$ cat config.mk
export PLATFORM = asap7
export DESIGN_NAME = button_bank
export DESIGN_NICKNAME = d
export VERILOG_FILES = /design/src/rtl/button_bank.sv
export SDC_FILE = /design/constraint.sdc
export NUM_CORES = 1
export LEC_CHECK = 0
export BUFFER_PORTS_ARGS = -buffer_cell BUFx2_ASAP7_75t_R
export CELL_PAD_IN_SITES_DETAIL_PLACEMENT = 1
export CELL_PAD_IN_SITES_GLOBAL_PLACEMENT = 1
export CORE_MARGIN = 1
export CORE_UTILIZATION = 39
export CORNER = WC
export DETAILED_ROUTE_END_ITERATION = 16
export GPL_TIMING_DRIVEN = 0
export PLACE_DENSITY = 0.74
export SLEW_MARGIN = 25
export SYNTH_ARGS = -nofsm -noshare
export SYNTH_HDL_FRONTEND = slang
export SYNTH_HIERARCHICAL = 1
export SYNTH_MINIMUM_KEEP_SIZE = 0
export SYNTH_SLANG_ARGS = --single-unit
$ cat constraint.sdc
# times in ps, capacitances in fF
create_clock -name clk -period 1320 [get_ports clk]
set_input_delay 198 -clock clk [delete_from_list [all_inputs] [get_ports clk]]
set_output_delay 198 -clock clk [all_outputs]
set_load 1 [all_outputs]
$ cat src/rtl/button_bank.sv
// Multi-channel push-button front end: synchronise, debounce, and emit
// press / release / long-press / auto-repeat single-cycle ticks per channel.

module button_bank_ch #(
    parameter int DEBOUNCE_CYCLES = 240_000,
    parameter int LONG_CYCLES     = 12_000_000,
    parameter int REPEAT_CYCLES   = 2_400_000,
    parameter int ACTIVE_LOW      = 1
) (
    input  logic clk,
    input  logic rst_n,
    input  logic pin,
    input  logic repeat_en,
    output logic level,
    output logic press_tick,
    output logic release_tick,
    output logic long_tick,
    output logic repeat_tick
);
    localparam int DW = $clog2(DEBOUNCE_CYCLES + 1);
    localparam int HW = $clog2(LONG_CYCLES + 1);
    localparam int RW = $clog2(REPEAT_CYCLES + 1);
    localparam logic [DW-1:0] DB_TC   = DW'(DEBOUNCE_CYCLES - 1);
    localparam logic [HW-1:0] HOLD_TC = HW'(LONG_CYCLES - 1);
    localparam logic [RW-1:0] REP_TC  = RW'(REPEAT_CYCLES - 1);
    localparam logic RELEASED = (ACTIVE_LOW != 0);

    typedef enum logic [1:0] {IDLE, HELD, LONG} state_t;

    logic          sync1, sync2;
    logic [DW-1:0] db_cnt;
    logic [HW-1:0] hold_cnt, hold_d;
    logic [RW-1:0] rep_cnt, rep_d;
    state_t        state, state_d;
    logic          pressed, differ, accept, rise, fall;
    logic          press_d, release_d, long_d, repeat_d;

    // Ticks are decided from the debounce accept so they land in the same
    // cycle btn_level first shows the new value.
    always_comb begin
        pressed = sync2 ^ RELEASED;
        differ  = pressed != level;
        accept  = differ && (db_cnt == DB_TC);
        rise    = accept && pressed;
        fall    = accept && !pressed;
    end

    always_comb begin
        state_d   = state;
        hold_d    = hold_cnt;
        rep_d     = rep_cnt;
        press_d   = 1'b0;
        release_d = 1'b0;
        long_d    = 1'b0;
        repeat_d  = 1'b0;
        unique case (state)
            IDLE: if (rise) begin
                state_d = HELD;
                hold_d  = '0;
                press_d = 1'b1;
            end
            HELD: if (fall) begin
                state_d   = IDLE;
                hold_d    = '0;
                release_d = 1'b1;
            end else if (hold_cnt == HOLD_TC) begin
                state_d = LONG;
                hold_d  = '0;
                rep_d   = '0;
                long_d  = 1'b1;
            end else begin
                hold_d = hold_cnt + HW'(1);
            end
            LONG: if (fall) begin
                state_d   = IDLE;
                rep_d     = '0;
                release_d = 1'b1;
            end else if (!repeat_en) begin
                rep_d = '0;
            end else if (rep_cnt == REP_TC) begin
                rep_d    = '0;
                repeat_d = 1'b1;
            end else begin
                rep_d = rep_cnt + RW'(1);
            end
            default: state_d = IDLE;
        endcase
    end

    always_ff @(posedge clk) begin
        if (!rst_n) begin
            sync1        <= RELEASED;
            sync2        <= RELEASED;
            level        <= 1'b0;
            db_cnt       <= '0;
            state        <= IDLE;
            hold_cnt     <= '0;
            rep_cnt      <= '0;
            press_tick   <= 1'b0;
            release_tick <= 1'b0;
            long_tick    <= 1'b0;
            repeat_tick  <= 1'b0;
        end else begin
            sync1 <= pin;
            sync2 <= sync1;
            if (!differ) begin
                db_cnt <= '0;
            end else if (accept) begin
                level  <= pressed;
                db_cnt <= '0;
            end else begin
                db_cnt <= db_cnt + DW'(1);
            end
            state        <= state_d;
            hold_cnt     <= hold_d;
            rep_cnt      <= rep_d;
            press_tick   <= press_d;
            release_tick <= release_d;
            long_tick    <= long_d;
            repeat_tick  <= repeat_d;
        end
    end
endmodule

module button_bank #(
    parameter int N_BTN           = 4,
    parameter int DEBOUNCE_CYCLES = 240_000,
    parameter int LONG_CYCLES     = 12_000_000,
    parameter int REPEAT_CYCLES   = 2_400_000,
    parameter int ACTIVE_LOW      = 1
) (
    input  logic             clk,
    input  logic             rst_n,
    input  logic [N_BTN-1:0] btn_in,
    input  logic             repeat_en,
    output logic [N_BTN-1:0] btn_level,
    output logic [N_BTN-1:0] press_tick,
    output logic [N_BTN-1:0] release_tick,
    output logic [N_BTN-1:0] long_tick,
    output logic [N_BTN-1:0] repeat_tick
);
    for (genvar i = 0; i < N_BTN; i++) begin : g_ch
        button_bank_ch #(
            .DEBOUNCE_CYCLES(DEBOUNCE_CYCLES),
            .LONG_CYCLES    (LONG_CYCLES),
            .REPEAT_CYCLES  (REPEAT_CYCLES),
            .ACTIVE_LOW     (ACTIVE_LOW)
        ) u_ch (
            .clk         (clk),
            .rst_n       (rst_n),
            .pin         (btn_in[i]),
            .repeat_en   (repeat_en),
            .level       (btn_level[i]),
            .press_tick  (press_tick[i]),
            .release_tick(release_tick[i]),
            .long_tick   (long_tick[i]),
            .repeat_tick (repeat_tick[i])
        );
    end
endmodule

==> impl_metrics.tcl, run 1 <==
set metrics [dict create \
    syn_area_um2 236 \
    hold_viol 0 \
    first_iter_violations 367 \
    setup-violations-final 0 \
    startpoint "g_ch[3].u_ch/db_cnt[0]$_SDFF_PP0_" \
    grt_pass1_vias 16740 \
    yosysUniqueCellTypes 35 \
    p_leak_nw 3490 \
    postCtsResizedCells 0 \
    stdcell_count 2170 \
    ys_ff_latch 292 \
    holdPathEnd "g_ch[1].u_ch/sync2$_SDFF_PN1_" \
    first_pass_iters 4 \
    timing.fmax_mhz 1650 \
    hold_start "g_ch[1].u_ch/sync1$_SDFF_PN1_" \
    setup.worst_path.start_class "register" \
    power_density_nw_per_um2 1550 \
    slew_headroom 0.556 \
    clk_pin_slew_ps 22 \
    diodes 0 \
    cts_hold_buf 0 \
    design_area_um2 252 \
    peakVddDrop_uv 773 \
    dieArea_um2 708 \
    syn_avg_cell_area_um2 0.123 \
    postCtsSetupRepairBufs 0 \
    status "finished clean" \
    end_kind "register" \
    ys_seq_area_frac 0.360 \
    regToRegSetupSlack_ps 714 \
    max_cap_viol_count 0 \
    start_util 0.396 \
    portBuffers 26 \
    fin_worst_skew_ps 16.0 \
    critPathKind "reg2reg" \
    async_reset_ff_frac 0 \
    avgViaCountPerCell 8.02 \
    crit_arrival_ps 728 \
    crit_path_max_incr_delay_ps 102 \
    r2r_end "g_ch[3].u_ch/hold_cnt[16]$_SDFFE_PN0P_" \
    max_slew.worst_pin.slew_ps 142 \
    period_share 0.459 \
    synthFlopType "DFFHQNx1" \
    cts_buffer_depth 3 \
    cts_tree "built" \
    cp_cell_sequence "OR5x1 -> BUFx3 -> OR5x1 -> OR4x1 -> OA21x2 -> BUFx6f -> AO21x1 -> OA211x2 -> BUFx6f" \
    clk_latency_ps 133 \
    routed_wl_mm 5.02 \
    slew_violations 0 \
    syn_inst 1928 \
    core_area_um2 597 \
    track_usage 0.0837 \
    grt_max_degree 22 \
    die_y_um 26.6 \
    placed_area_um2 243 \
    overflow 0 \
    reg2reg_depth 9 \
    rsz0062_at_grt "false" \
    ys_warn_count 36 \
    cts_sinks 292 \
    finalCriticalPeriod_ps 606 \
    required_ps 1442 \
    synthToLayoutAreaGrowth_pct 6.57 \
    gp_congestion 0.570 \
    die_w_um 26.6 \
    hp-class "reg2reg" \
    grt_pass1_wl_mm 8.10 \
    layout-drive-gt1-share 0.290 \
    drc 0 \
    setup_tns_ps 0 \
    hold_depth 1 \
    syn_nets 1935 \
    ant_nets 0 \
    h-tree-depth 1 \
    rows 90 \
    dp_hpwl_mm 3.59 \
    cts-root-buf "BUFx8" \
    num_io_pins 27 \
    final_nets 1983 \
    cp_slowest_cell "DFFHQNx1" \
    via_count 17413 \
    wl_per_cell_um 2.31 \
    path_max_fanout 10 \
    r2r-start "g_ch[3].u_ch/db_cnt[0]$_SDFF_PP0_" \
    cts_inserted_buffers 20 \
    holdWs_ps 63.2 \
    place_inst 2134 \
]
==> area by class of cell <==
class	instances	area, um2
multi-input combinational	1275	130
inverter	217	9.49
clock inverter	9	1.27
sequential	292	85.1
fill	3697	345
tap	180	5.25
buffer	144	11.9
timing repair buffer	26	1.90
clock buffer	27	7.12
==> metrics by stage <==
stage               setup slack, ps   util  total power, mW
floorplan                       757      -            0.223
global placement                724  0.408            0.225
detailed placement              722  0.408            0.225
CTS                             711  0.422            0.393
global route                    698  0.422            0.399
finish                          714  0.422            0.390
==> cell families after synthesis <==
logic type,Yosys count,synth area share
buffers and inverters,361,0.0906
DFF,292,0.360
AOI/OAI and AO/OA,335,0.160
xor gates and xnor gates,41,0.0278
and+or+nand+nor,899,0.361
==> synthesized netlist by cell type, types with 22 or more instances <==
cell type	count	area share
AND2x2	101	0.037
AND3x1	180	0.067
AND4x1	70	0.030
AO21x1	43	0.016
AO32x1	38	0.019
AOI21x1	22	0.011
BUFx2	106	0.033
BUFx3	23	0.0085
DFFHQNx1	292	0.36
INVx1	217	0.040
NAND2x1	84	0.031
NOR2x1	69	0.026
OA211x2	39	0.019
OA21x2	92	0.040
OAI21x1	63	0.031
OR2x2	59	0.022
OR3x1	136	0.050
OR4x1	76	0.033
OR5x1	61	0.030
==> critical path, delay by kind of cell, from the launching register on <==
kind,cells,cell delay [ps]
and+or+nand+nor,3,241
AOI/OAI and AO/OA,3,143
buffers and inverters,3,108
DFF,1,102
==> sequential cells by signal, indices dropped and copies added (netlist names) <==
register,cells
g_ch.u_ch/release_tick,4
g_ch.u_ch/db_cnt,72
g_ch.u_ch/state,8
g_ch.u_ch/sync1,4
g_ch.u_ch/level,4
g_ch.u_ch/press_tick,4
g_ch.u_ch/long_tick,4
g_ch.u_ch/rep_cnt,88
g_ch.u_ch/sync2,4
g_ch.u_ch/hold_cnt,96
g_ch.u_ch/repeat_tick,4
==> worst max-delay path by stage <==
stage	depth (start not counted)	end
2_1_floorplan	9	g_ch[3].u_ch/hold_cnt[16]$_SDFFE_PN0P_
3_3_place_gp	9	g_ch[3].u_ch/hold_cnt[16]$_SDFFE_PN0P_
6_report	9	g_ch[3].u_ch/hold_cnt[16]$_SDFFE_PN0P_
3_5_place_dp	8	g_ch[3].u_ch/rep_cnt[11]$_SDFFE_PN0P_
4_1_cts	9	g_ch[3].u_ch/hold_cnt[16]$_SDFFE_PN0P_
5_1_grt	9	g_ch[3].u_ch/hold_cnt[16]$_SDFFE_PN0P_
==> report_power, final <==
| part | internal, mW | leakage (nW) | switching [mW] |
|---|---|---|---|
| Sequential | 0.207 | 737 | 0.000273 |
| Combinational | 0.00230 | 2590 | 0.00547 |
| Clock | 0.0915 | 167 | 0.0796 |
| Total | 0.301 | 3490 | 0.0854 |
==> layer usage <==
metal / GRT usage / vias up / wire length, um
M7: 0 / - / 0
M6: 0 / 0 / 0
M5: 0.0109 / 0 / 79
M4: 0.0111 / 66 / 253
M3: 0.180 / 594 / 2540
M2: 0.201 / 9833 / 2140
M1: - / 6920 / -
==> placed cells by master (no fill, tap or decap), drive strengths merged, types with 17 or more instances in the layout <==
master	instances
NOR2	69
INV	224
OA21	92
AO21	49
OR5	61
OR2	59
BUF	197
AND5	21
AOI21	22
OA211	39
NOR3	17
XNOR2	21
OAI21	63
NAND2	84
AO32	38
AND3	190
OR3	139
OR4	76
AND4	70
XOR2	20
AND2	110
DFFHQN	292
Power figures use the tool's default switching activity.
==> run 2, diff against run 1 <==
Settings changed: PLACE_DENSITY 0.74 to 0.76.
Clock period 1320 ps to 530 ps, I/O delays scaled along.
==> impl_metrics.tcl, run 2 (synthesis results as in run 1) <==
set metrics [dict create \
    via_count 17899 \
    h-tree-depth 1 \
    gp_congestion 0.558 \
    comb_power_share 0.024 \
    first_pass_iters 4 \
    setup_tns_ps -621 \
    critPathKind "reg2reg" \
    stdcell_count 2284 \
    largest_register_ffs 96 \
    portBuffers 26 \
    hold_start "btn_in[2]" \
    avgViaCountPerCell 7.84 \
    grt_pass1_vias 16964 \
    path_max_fanout 5 \
    routed_wl_mm 5.16 \
    overflow 0 \
    place_inst 2134 \
    synthToLayoutAreaGrowth_pct 10.6 \
    core_area_um2 597 \
    regToRegSetupSlack_ps -36 \
    drc 0 \
    setup.worst_path.start_class "register" \
    hold_viol 0 \
    p_int_mw 0.753 \
    final_nets 2100 \
    wl_per_cell_um 2.26 \
    status "complete, but fails checks" \
    cts_tree "built" \
    r2r_end "g_ch[3].u_ch/rep_cnt[8]$_SDFFE_PN0P_" \
    end_kind "register" \
    hold_depth 3 \
    cts_sinks 292 \
    required_ps 636 \
    reg2reg_depth 8 \
    max_cap_viol_count 0 \
    hp-class "in2reg" \
    final_common_cell "DFFHQNx1" \
    track_usage 0.0847 \
    grt_max_degree 20 \
    fin_total_pwr_mw 0.958 \
    switchingPower_mw 0.201 \
    period_share 1.07 \
    grt_pass1_wl_mm 8.20 \
    p_leak_nw 3730 \
    layout-drive-gt1-share 0.331 \
    place_worst_setup_slack_ps -67.8 \
    worst_slack_ps -36.3 \
    first_iter_violations 322 \
    power_density_nw_per_um2 3660 \
    timing.fmax_mhz 1770 \
    dieArea_um2 708 \
    slew_violations 0 \
    r2r-start "g_ch[3].u_ch/db_cnt[0]$_SDFF_PP0_" \
    setup-violations-final 24 \
    sw_frac_of_total 0.210 \
    num_io_pins 27 \
    top_register "g_ch.u_ch/hold_cnt" \
    violations "setup timing" \
    die_y_um 26.6 \
    peakVddDrop_uv 1590 \
    reg_top3 "g_ch.u_ch/hold_cnt: 96 flops, g_ch.u_ch/rep_cnt: 88 flops, g_ch.u_ch/db_cnt: 72 flops" \
    p_seq_frac 0.540 \
    cts_inserted_buffers 20 \
    clk_pin_slew_ps 21 \
    pwr-share-clk 0.436 \
    start_util 0.396 \
    diodes 0 \
    rsz0062_at_grt "true" \
    cts-root-buf "BUFx8" \
    max_slew.worst_pin.slew_ps 180 \
    die_w_um 26.6 \
    fin_worst_skew_ps 12.7 \
    cts_buffer_depth 3 \
    final_cell_mix "DFFHQNx1, BUFx2, INVx1" \
    ant_nets 0 \
    dp_hpwl_mm 3.58 \
    crit_arrival_ps 672 \
    slew_headroom 0.439 \
    clk_latency_ps 128 \
    finalCriticalPeriod_ps 566 \
    holdPathEnd "g_ch[2].u_ch/sync1$_SDFF_PN1_" \
    rows 90 \
]
## run 2: cell types whose count changed in the layout (fill, tap and decap cells not counted), moves of 3 or more
cell | previous run | this run
BUFx2 | 134 | 231
BUFx3 | 23 | 36
BUFx6f | 15 | 23
AND2x2 | 101 | 97
AND2x4 | 9 | 13
BUFx10 | 1 | 4
INVx3 | 5 | 2
OR2x2 | 59 | 56
OR2x6 | 0 | 3
## run 2: stage by stage
stage	area, um2	hold slack [ps]	util
4_1_cts	257	0.0917	0.430
3_5_place_dp	244	68.7	0.408
2_1_floorplan	237	67.4	-
3_3_place_gp	244	68.2	0.408
5_1_grt	261	3.36	0.438
6_report	261	12.8	0.438
## run 2: how the worst max path moves through the flow
| stage | depth (start not counted) | from | to | slack (ps) |
|---|---|---|---|---|
| after floorplan | 9 | g_ch[3].u_ch/db_cnt[0]$_SDFF_PP0_ | g_ch[3].u_ch/hold_cnt[16]$_SDFFE_PN0P_ | -30 |
| after global placement | 8 | g_ch[3].u_ch/db_cnt[0]$_SDFF_PP0_ | g_ch[3].u_ch/rep_cnt[2]$_SDFFE_PN0P_ | -63 |
| after detailed placement | 8 | g_ch[3].u_ch/db_cnt[0]$_SDFF_PP0_ | g_ch[3].u_ch/rep_cnt[2]$_SDFFE_PN0P_ | -68 |
| after CTS | 9 | g_ch[3].u_ch/db_cnt[1]$_SDFF_PP0_ | g_ch[3].u_ch/rep_cnt[8]$_SDFFE_PN0P_ | -47 |
| after global routing | 8 | g_ch[3].u_ch/db_cnt[0]$_SDFF_PP0_ | g_ch[3].u_ch/rep_cnt[2]$_SDFFE_PN0P_ | -53 |
| final | 8 | g_ch[3].u_ch/db_cnt[0]$_SDFF_PP0_ | g_ch[3].u_ch/rep_cnt[8]$_SDFFE_PN0P_ | -36 |
## run 2: power groups by stage
stage | sequential, mW | clock [mW] | combinational (mW)
2_1_floorplan | 0.534 | 0 | 0.0164
3_3_place_gp | 0.534 | 0 | 0.0218
3_5_place_dp | 0.534 | 0 | 0.0219
4_1_cts | 0.517 | 0.423 | 0.0229
5_1_grt | 0.516 | 0.440 | 0.0244
6_report | 0.517 | 0.417 | 0.0233
## run 2: layout make-up
class,count,area (um2)
plain buffers,135,11.8
flip-flops and latches,292,85.1
clock inverters,3,0.248
well taps,180,5.25
clock buffers,30,7.48
inverters,217,9.49
fillers,3812,336
multi-input cells,1275,130
repair buffers,152,11.5
## run 2: routing by layer
layer  global-route usage  routed length, um
M7                      0                  0
M6                      0                  0
M5                0.00944                 74
M4                 0.0119                276
M3                  0.183               2610
M2                  0.203               2190
## run 2: worst max-delay path, cell delays in order (launching register included)
cell and delay (ps):
DFFHQNx1 82, OR5x1 86, OR5x1 85, OR5x1 94
BUFx3 41, AOI21x1 43, BUFx3 52, AND2x2 33
OA21x2 30
## run 2: what timing repair did
action                                  in CTS  in global routing
cloned                                       3                  0
pin swaps                                   34                 30
resized for setup                           19                 11
setup buffers                               60                 59
endpoints found under the setup margin     180                116
hold buffers                                 4                  1
hold endpoints to repair                     4                  1
==> run 3, diff against run 2 <==
Settings changed: CAP_MARGIN from default to 5, CELL_PAD_IN_SITES_GLOBAL_PLACEMENT 1 to 2, CORE_UTILIZATION 39 to 38, PLACE_DENSITY 0.76 to 0.85, SYNTH_HIERARCHICAL 1 to default, SYNTH_MINIMUM_KEEP_SIZE 0 to default.
==> impl_metrics.tcl, run 3 <==
set metrics [dict create \
    status "complete, but fails checks" \
    violations "setup timing" \
    power_density_nw_per_um2 3670 \
    top_register "g_ch.u_ch.hold_cnt" \
    final_cell_mix "DFFHQNx1, BUFx2, INVx1" \
    h-tree-depth 1 \
    cts_tree "built" \
    cts_buffer_depth 3 \
    crit_end "g_ch[2].u_ch.db_cnt[16]$_SDFF_PP0_" \
    final_util 0.429 \
    placed_area_um2 238 \
    ys_seq_area_frac 0.370 \
    dieArea_um2 708 \
    grt_pass1_wl_mm 8.09 \
    fin_worst_skew_ps 12.5 \
    finalCriticalPeriod_ps 532 \
    slew_headroom 0.618 \
    routed_wl_mm 5.21 \
    core_area_um2 597 \
    slew_violations 0 \
    hp-class "in2reg" \
    p_int_mw 0.736 \
    via_count 17480 \
    synthFlopType "DFFHQNx1" \
    hold_viol 0 \
    crit_arrival_ps 636 \
    worst_slack_ps -1.98 \
    max_slew.worst_pin.slew_ps 122 \
    sw_frac_of_total 0.213 \
    grt_max_degree 22 \
    yosysUniqueCellTypes 40 \
    required_ps 634 \
    die_y_um 26.6 \
    setup_tns_ps -2.69 \
    start_util 0.385 \
    pwr-share-clk 0.423 \
    die_w_um 26.6 \
    switchingPower_mw 0.200 \
    r2r_end "g_ch[2].u_ch.db_cnt[16]$_SDFF_PP0_" \
    gp_congestion 0.575 \
    startpoint "g_ch[2].u_ch.db_cnt[4]$_SDFF_PP0_" \
    timing.fmax_mhz 1880 \
    syn_avg_cell_area_um2 0.124 \
    period_share 1.00 \
    dp_hpwl_mm 3.56 \
    end_kind "register" \
    cts_inserted_buffers 19 \
    synthToLayoutAreaGrowth_pct 11.2 \
    first_pass_iters 4 \
    place_worst_setup_slack_ps -69.0 \
    async_reset_ff_frac 0 \
    reg2reg_depth 7 \
    p_leak_nw 3540 \
    syn_area_um2 230 \
    clk_latency_ps 126 \
    grt_pass1_vias 16345 \
    regToRegSetupSlack_ps -2 \
    track_usage 0.0850 \
    rsz0062_at_grt "true" \
    synthTopCellsByArea "DFFHQNx1, AND3x1, OR3x1" \
    cts-root-buf "BUFx8" \
    peakVddDrop_uv 1770 \
    num_io_pins 27 \
    drc 0 \
    rows 90 \
    syn_inst 1857 \
    wl_per_cell_um 2.35 \
    yosysTopAreaCellShare 0.370 \
    final_nets 2034 \
    layout-drive-gt1-share 0.336 \
    ant_nets 0 \
    diodes 0 \
    setup.worst_path.start_class "register" \
    critPathKind "reg2reg" \
    p_seq_frac 0.550 \
    portBuffers 25 \
    overflow 0 \
    ys_top_cells_by_count "DFFHQNx1, INVx1, AND3x1, OR3x1, BUFx2" \
    path_max_fanout 4 \
    r2r-start "g_ch[2].u_ch.db_cnt[4]$_SDFF_PP0_" \
    fin_total_pwr_mw 0.939 \
    max_cap_viol_count 0 \
    setup-violations-final 3 \
    avgViaCountPerCell 7.88 \
    synth_top_area_cell "DFFHQNx1" \
    cts_sinks 292 \
    synth_most_common_cell "DFFHQNx1" \
    ys_ff_latch 292 \
    comb_power_share 0.027 \
    largest_register_ffs 96 \
    ys_warn_count 1 \
    design_area_um2 256 \
    first_iter_violations 421 \
    final_common_cell "DFFHQNx1" \
    reg_top3 "g_ch.u_ch.hold_cnt: 96 flops, g_ch.u_ch.rep_cnt: 88 flops, g_ch.u_ch.db_cnt: 72 flops" \
    clk_pin_slew_ps 24 \
    syn_nets 1864 \
]
==> run 3: cell types whose count changed after synthesis, sizes merged, moves of 13 or more <==
cell,previous run,this run
AND3,190,173
INV,217,192
OR5,61,48
OR4,76,93
AO21,49,66
AO32,38,23
AND4,70,55
==> run 3: through the flow <==
step           hold slack (ps)  std cells
6_report                  15.9       2219
5_1_grt                   7.36       2219
4_1_cts                   10.3       2172
3_5_place_dp              68.1       2062
3_3_place_gp              67.5       2062
2_1_floorplan             67.4       1857
==> run 3: how the worst min path moves through the flow <==
| stage | from | to | slack, ps | cells past startpoint |
|---|---|---|---|---|
| after floorplan | g_ch[0].u_ch.sync1$_SDFF_PN1_ | g_ch[0].u_ch.sync2$_SDFF_PN1_ | 67 | 1 |
| after global placement | g_ch[1].u_ch.sync1$_SDFF_PN1_ | g_ch[1].u_ch.sync2$_SDFF_PN1_ | 68 | 1 |
| after detailed placement | g_ch[2].u_ch.sync1$_SDFF_PN1_ | g_ch[2].u_ch.sync2$_SDFF_PN1_ | 68 | 1 |
| after CTS | btn_in[1] | g_ch[1].u_ch.sync1$_SDFF_PN1_ | 10 | 3 |
| after global routing | btn_in[1] | g_ch[1].u_ch.sync1$_SDFF_PN1_ | 7 | 3 |
| final | btn_in[1] | g_ch[1].u_ch.sync1$_SDFF_PN1_ | 16 | 3 |
==> run 3: cell type report <==
class | instances | area, um2
timing repair buffer | 162 | 12.4
multi-input combinational | 1232 | 127
fill | 3790 | 341
inverter | 192 | 8.40
clock inverter | 3 | 0.248
buffer | 128 | 11.0
sequential | 292 | 85.1
tap | 180 | 5.25
clock buffer | 30 | 7.03
==> run 3: what timing repair did <==
item | 4_1_cts | 5_1_grt
setup buffers | 73 | 55
cloned | 2 | 3
hold endpoints to repair | 4 | 0
setup endpoints to repair | 168 | 92
pin swaps | 25 | 56
hold buffers | 4 | 0
resized for setup | 15 | 40
==> run 3: kinds of logic (layout without fill, tap and decap cells) <==
| kind of cell | count (synthesis) | after routing | synth area share |
|---|---|---|---|
| compound gates | 334 | 334 | 0.166 |
| xor+xnor | 40 | 40 | 0.0279 |
| buf+inv | 333 | 515 | 0.0846 |
| flops | 292 | 292 | 0.370 |
| simple gates | 858 | 858 | 0.352 |
==> run 3: power by group through the flow <==
stage          logic, mW  registers, mW  clock network (mW)
2_1_floorplan     0.0170          0.534                   0
3_3_place_gp      0.0238          0.534                   0
3_5_place_dp      0.0239          0.534                   0
4_1_cts           0.0256          0.517               0.403
5_1_grt           0.0268          0.516               0.418
6_report          0.0255          0.517               0.397
==> run 3: worst max-delay path, cell delays in order, from the launching register on <==
cell and delay [ps]:
DFFHQNx1 82, OR5x1 93, BUFx2 40, OR4x1 65, OR4x1 76, OR3x1 67
XOR2x2 56, AND2x2 28
==> run 3: per-layer routing <==
layer  track usage  wire, um  up-vias
M7               0         0        -
M6               0         0        0
M5         0.00950        73        0
M4          0.0133       329       56
M3           0.181      2620      642
M2           0.206      2200     9867
M1               -         -     6915
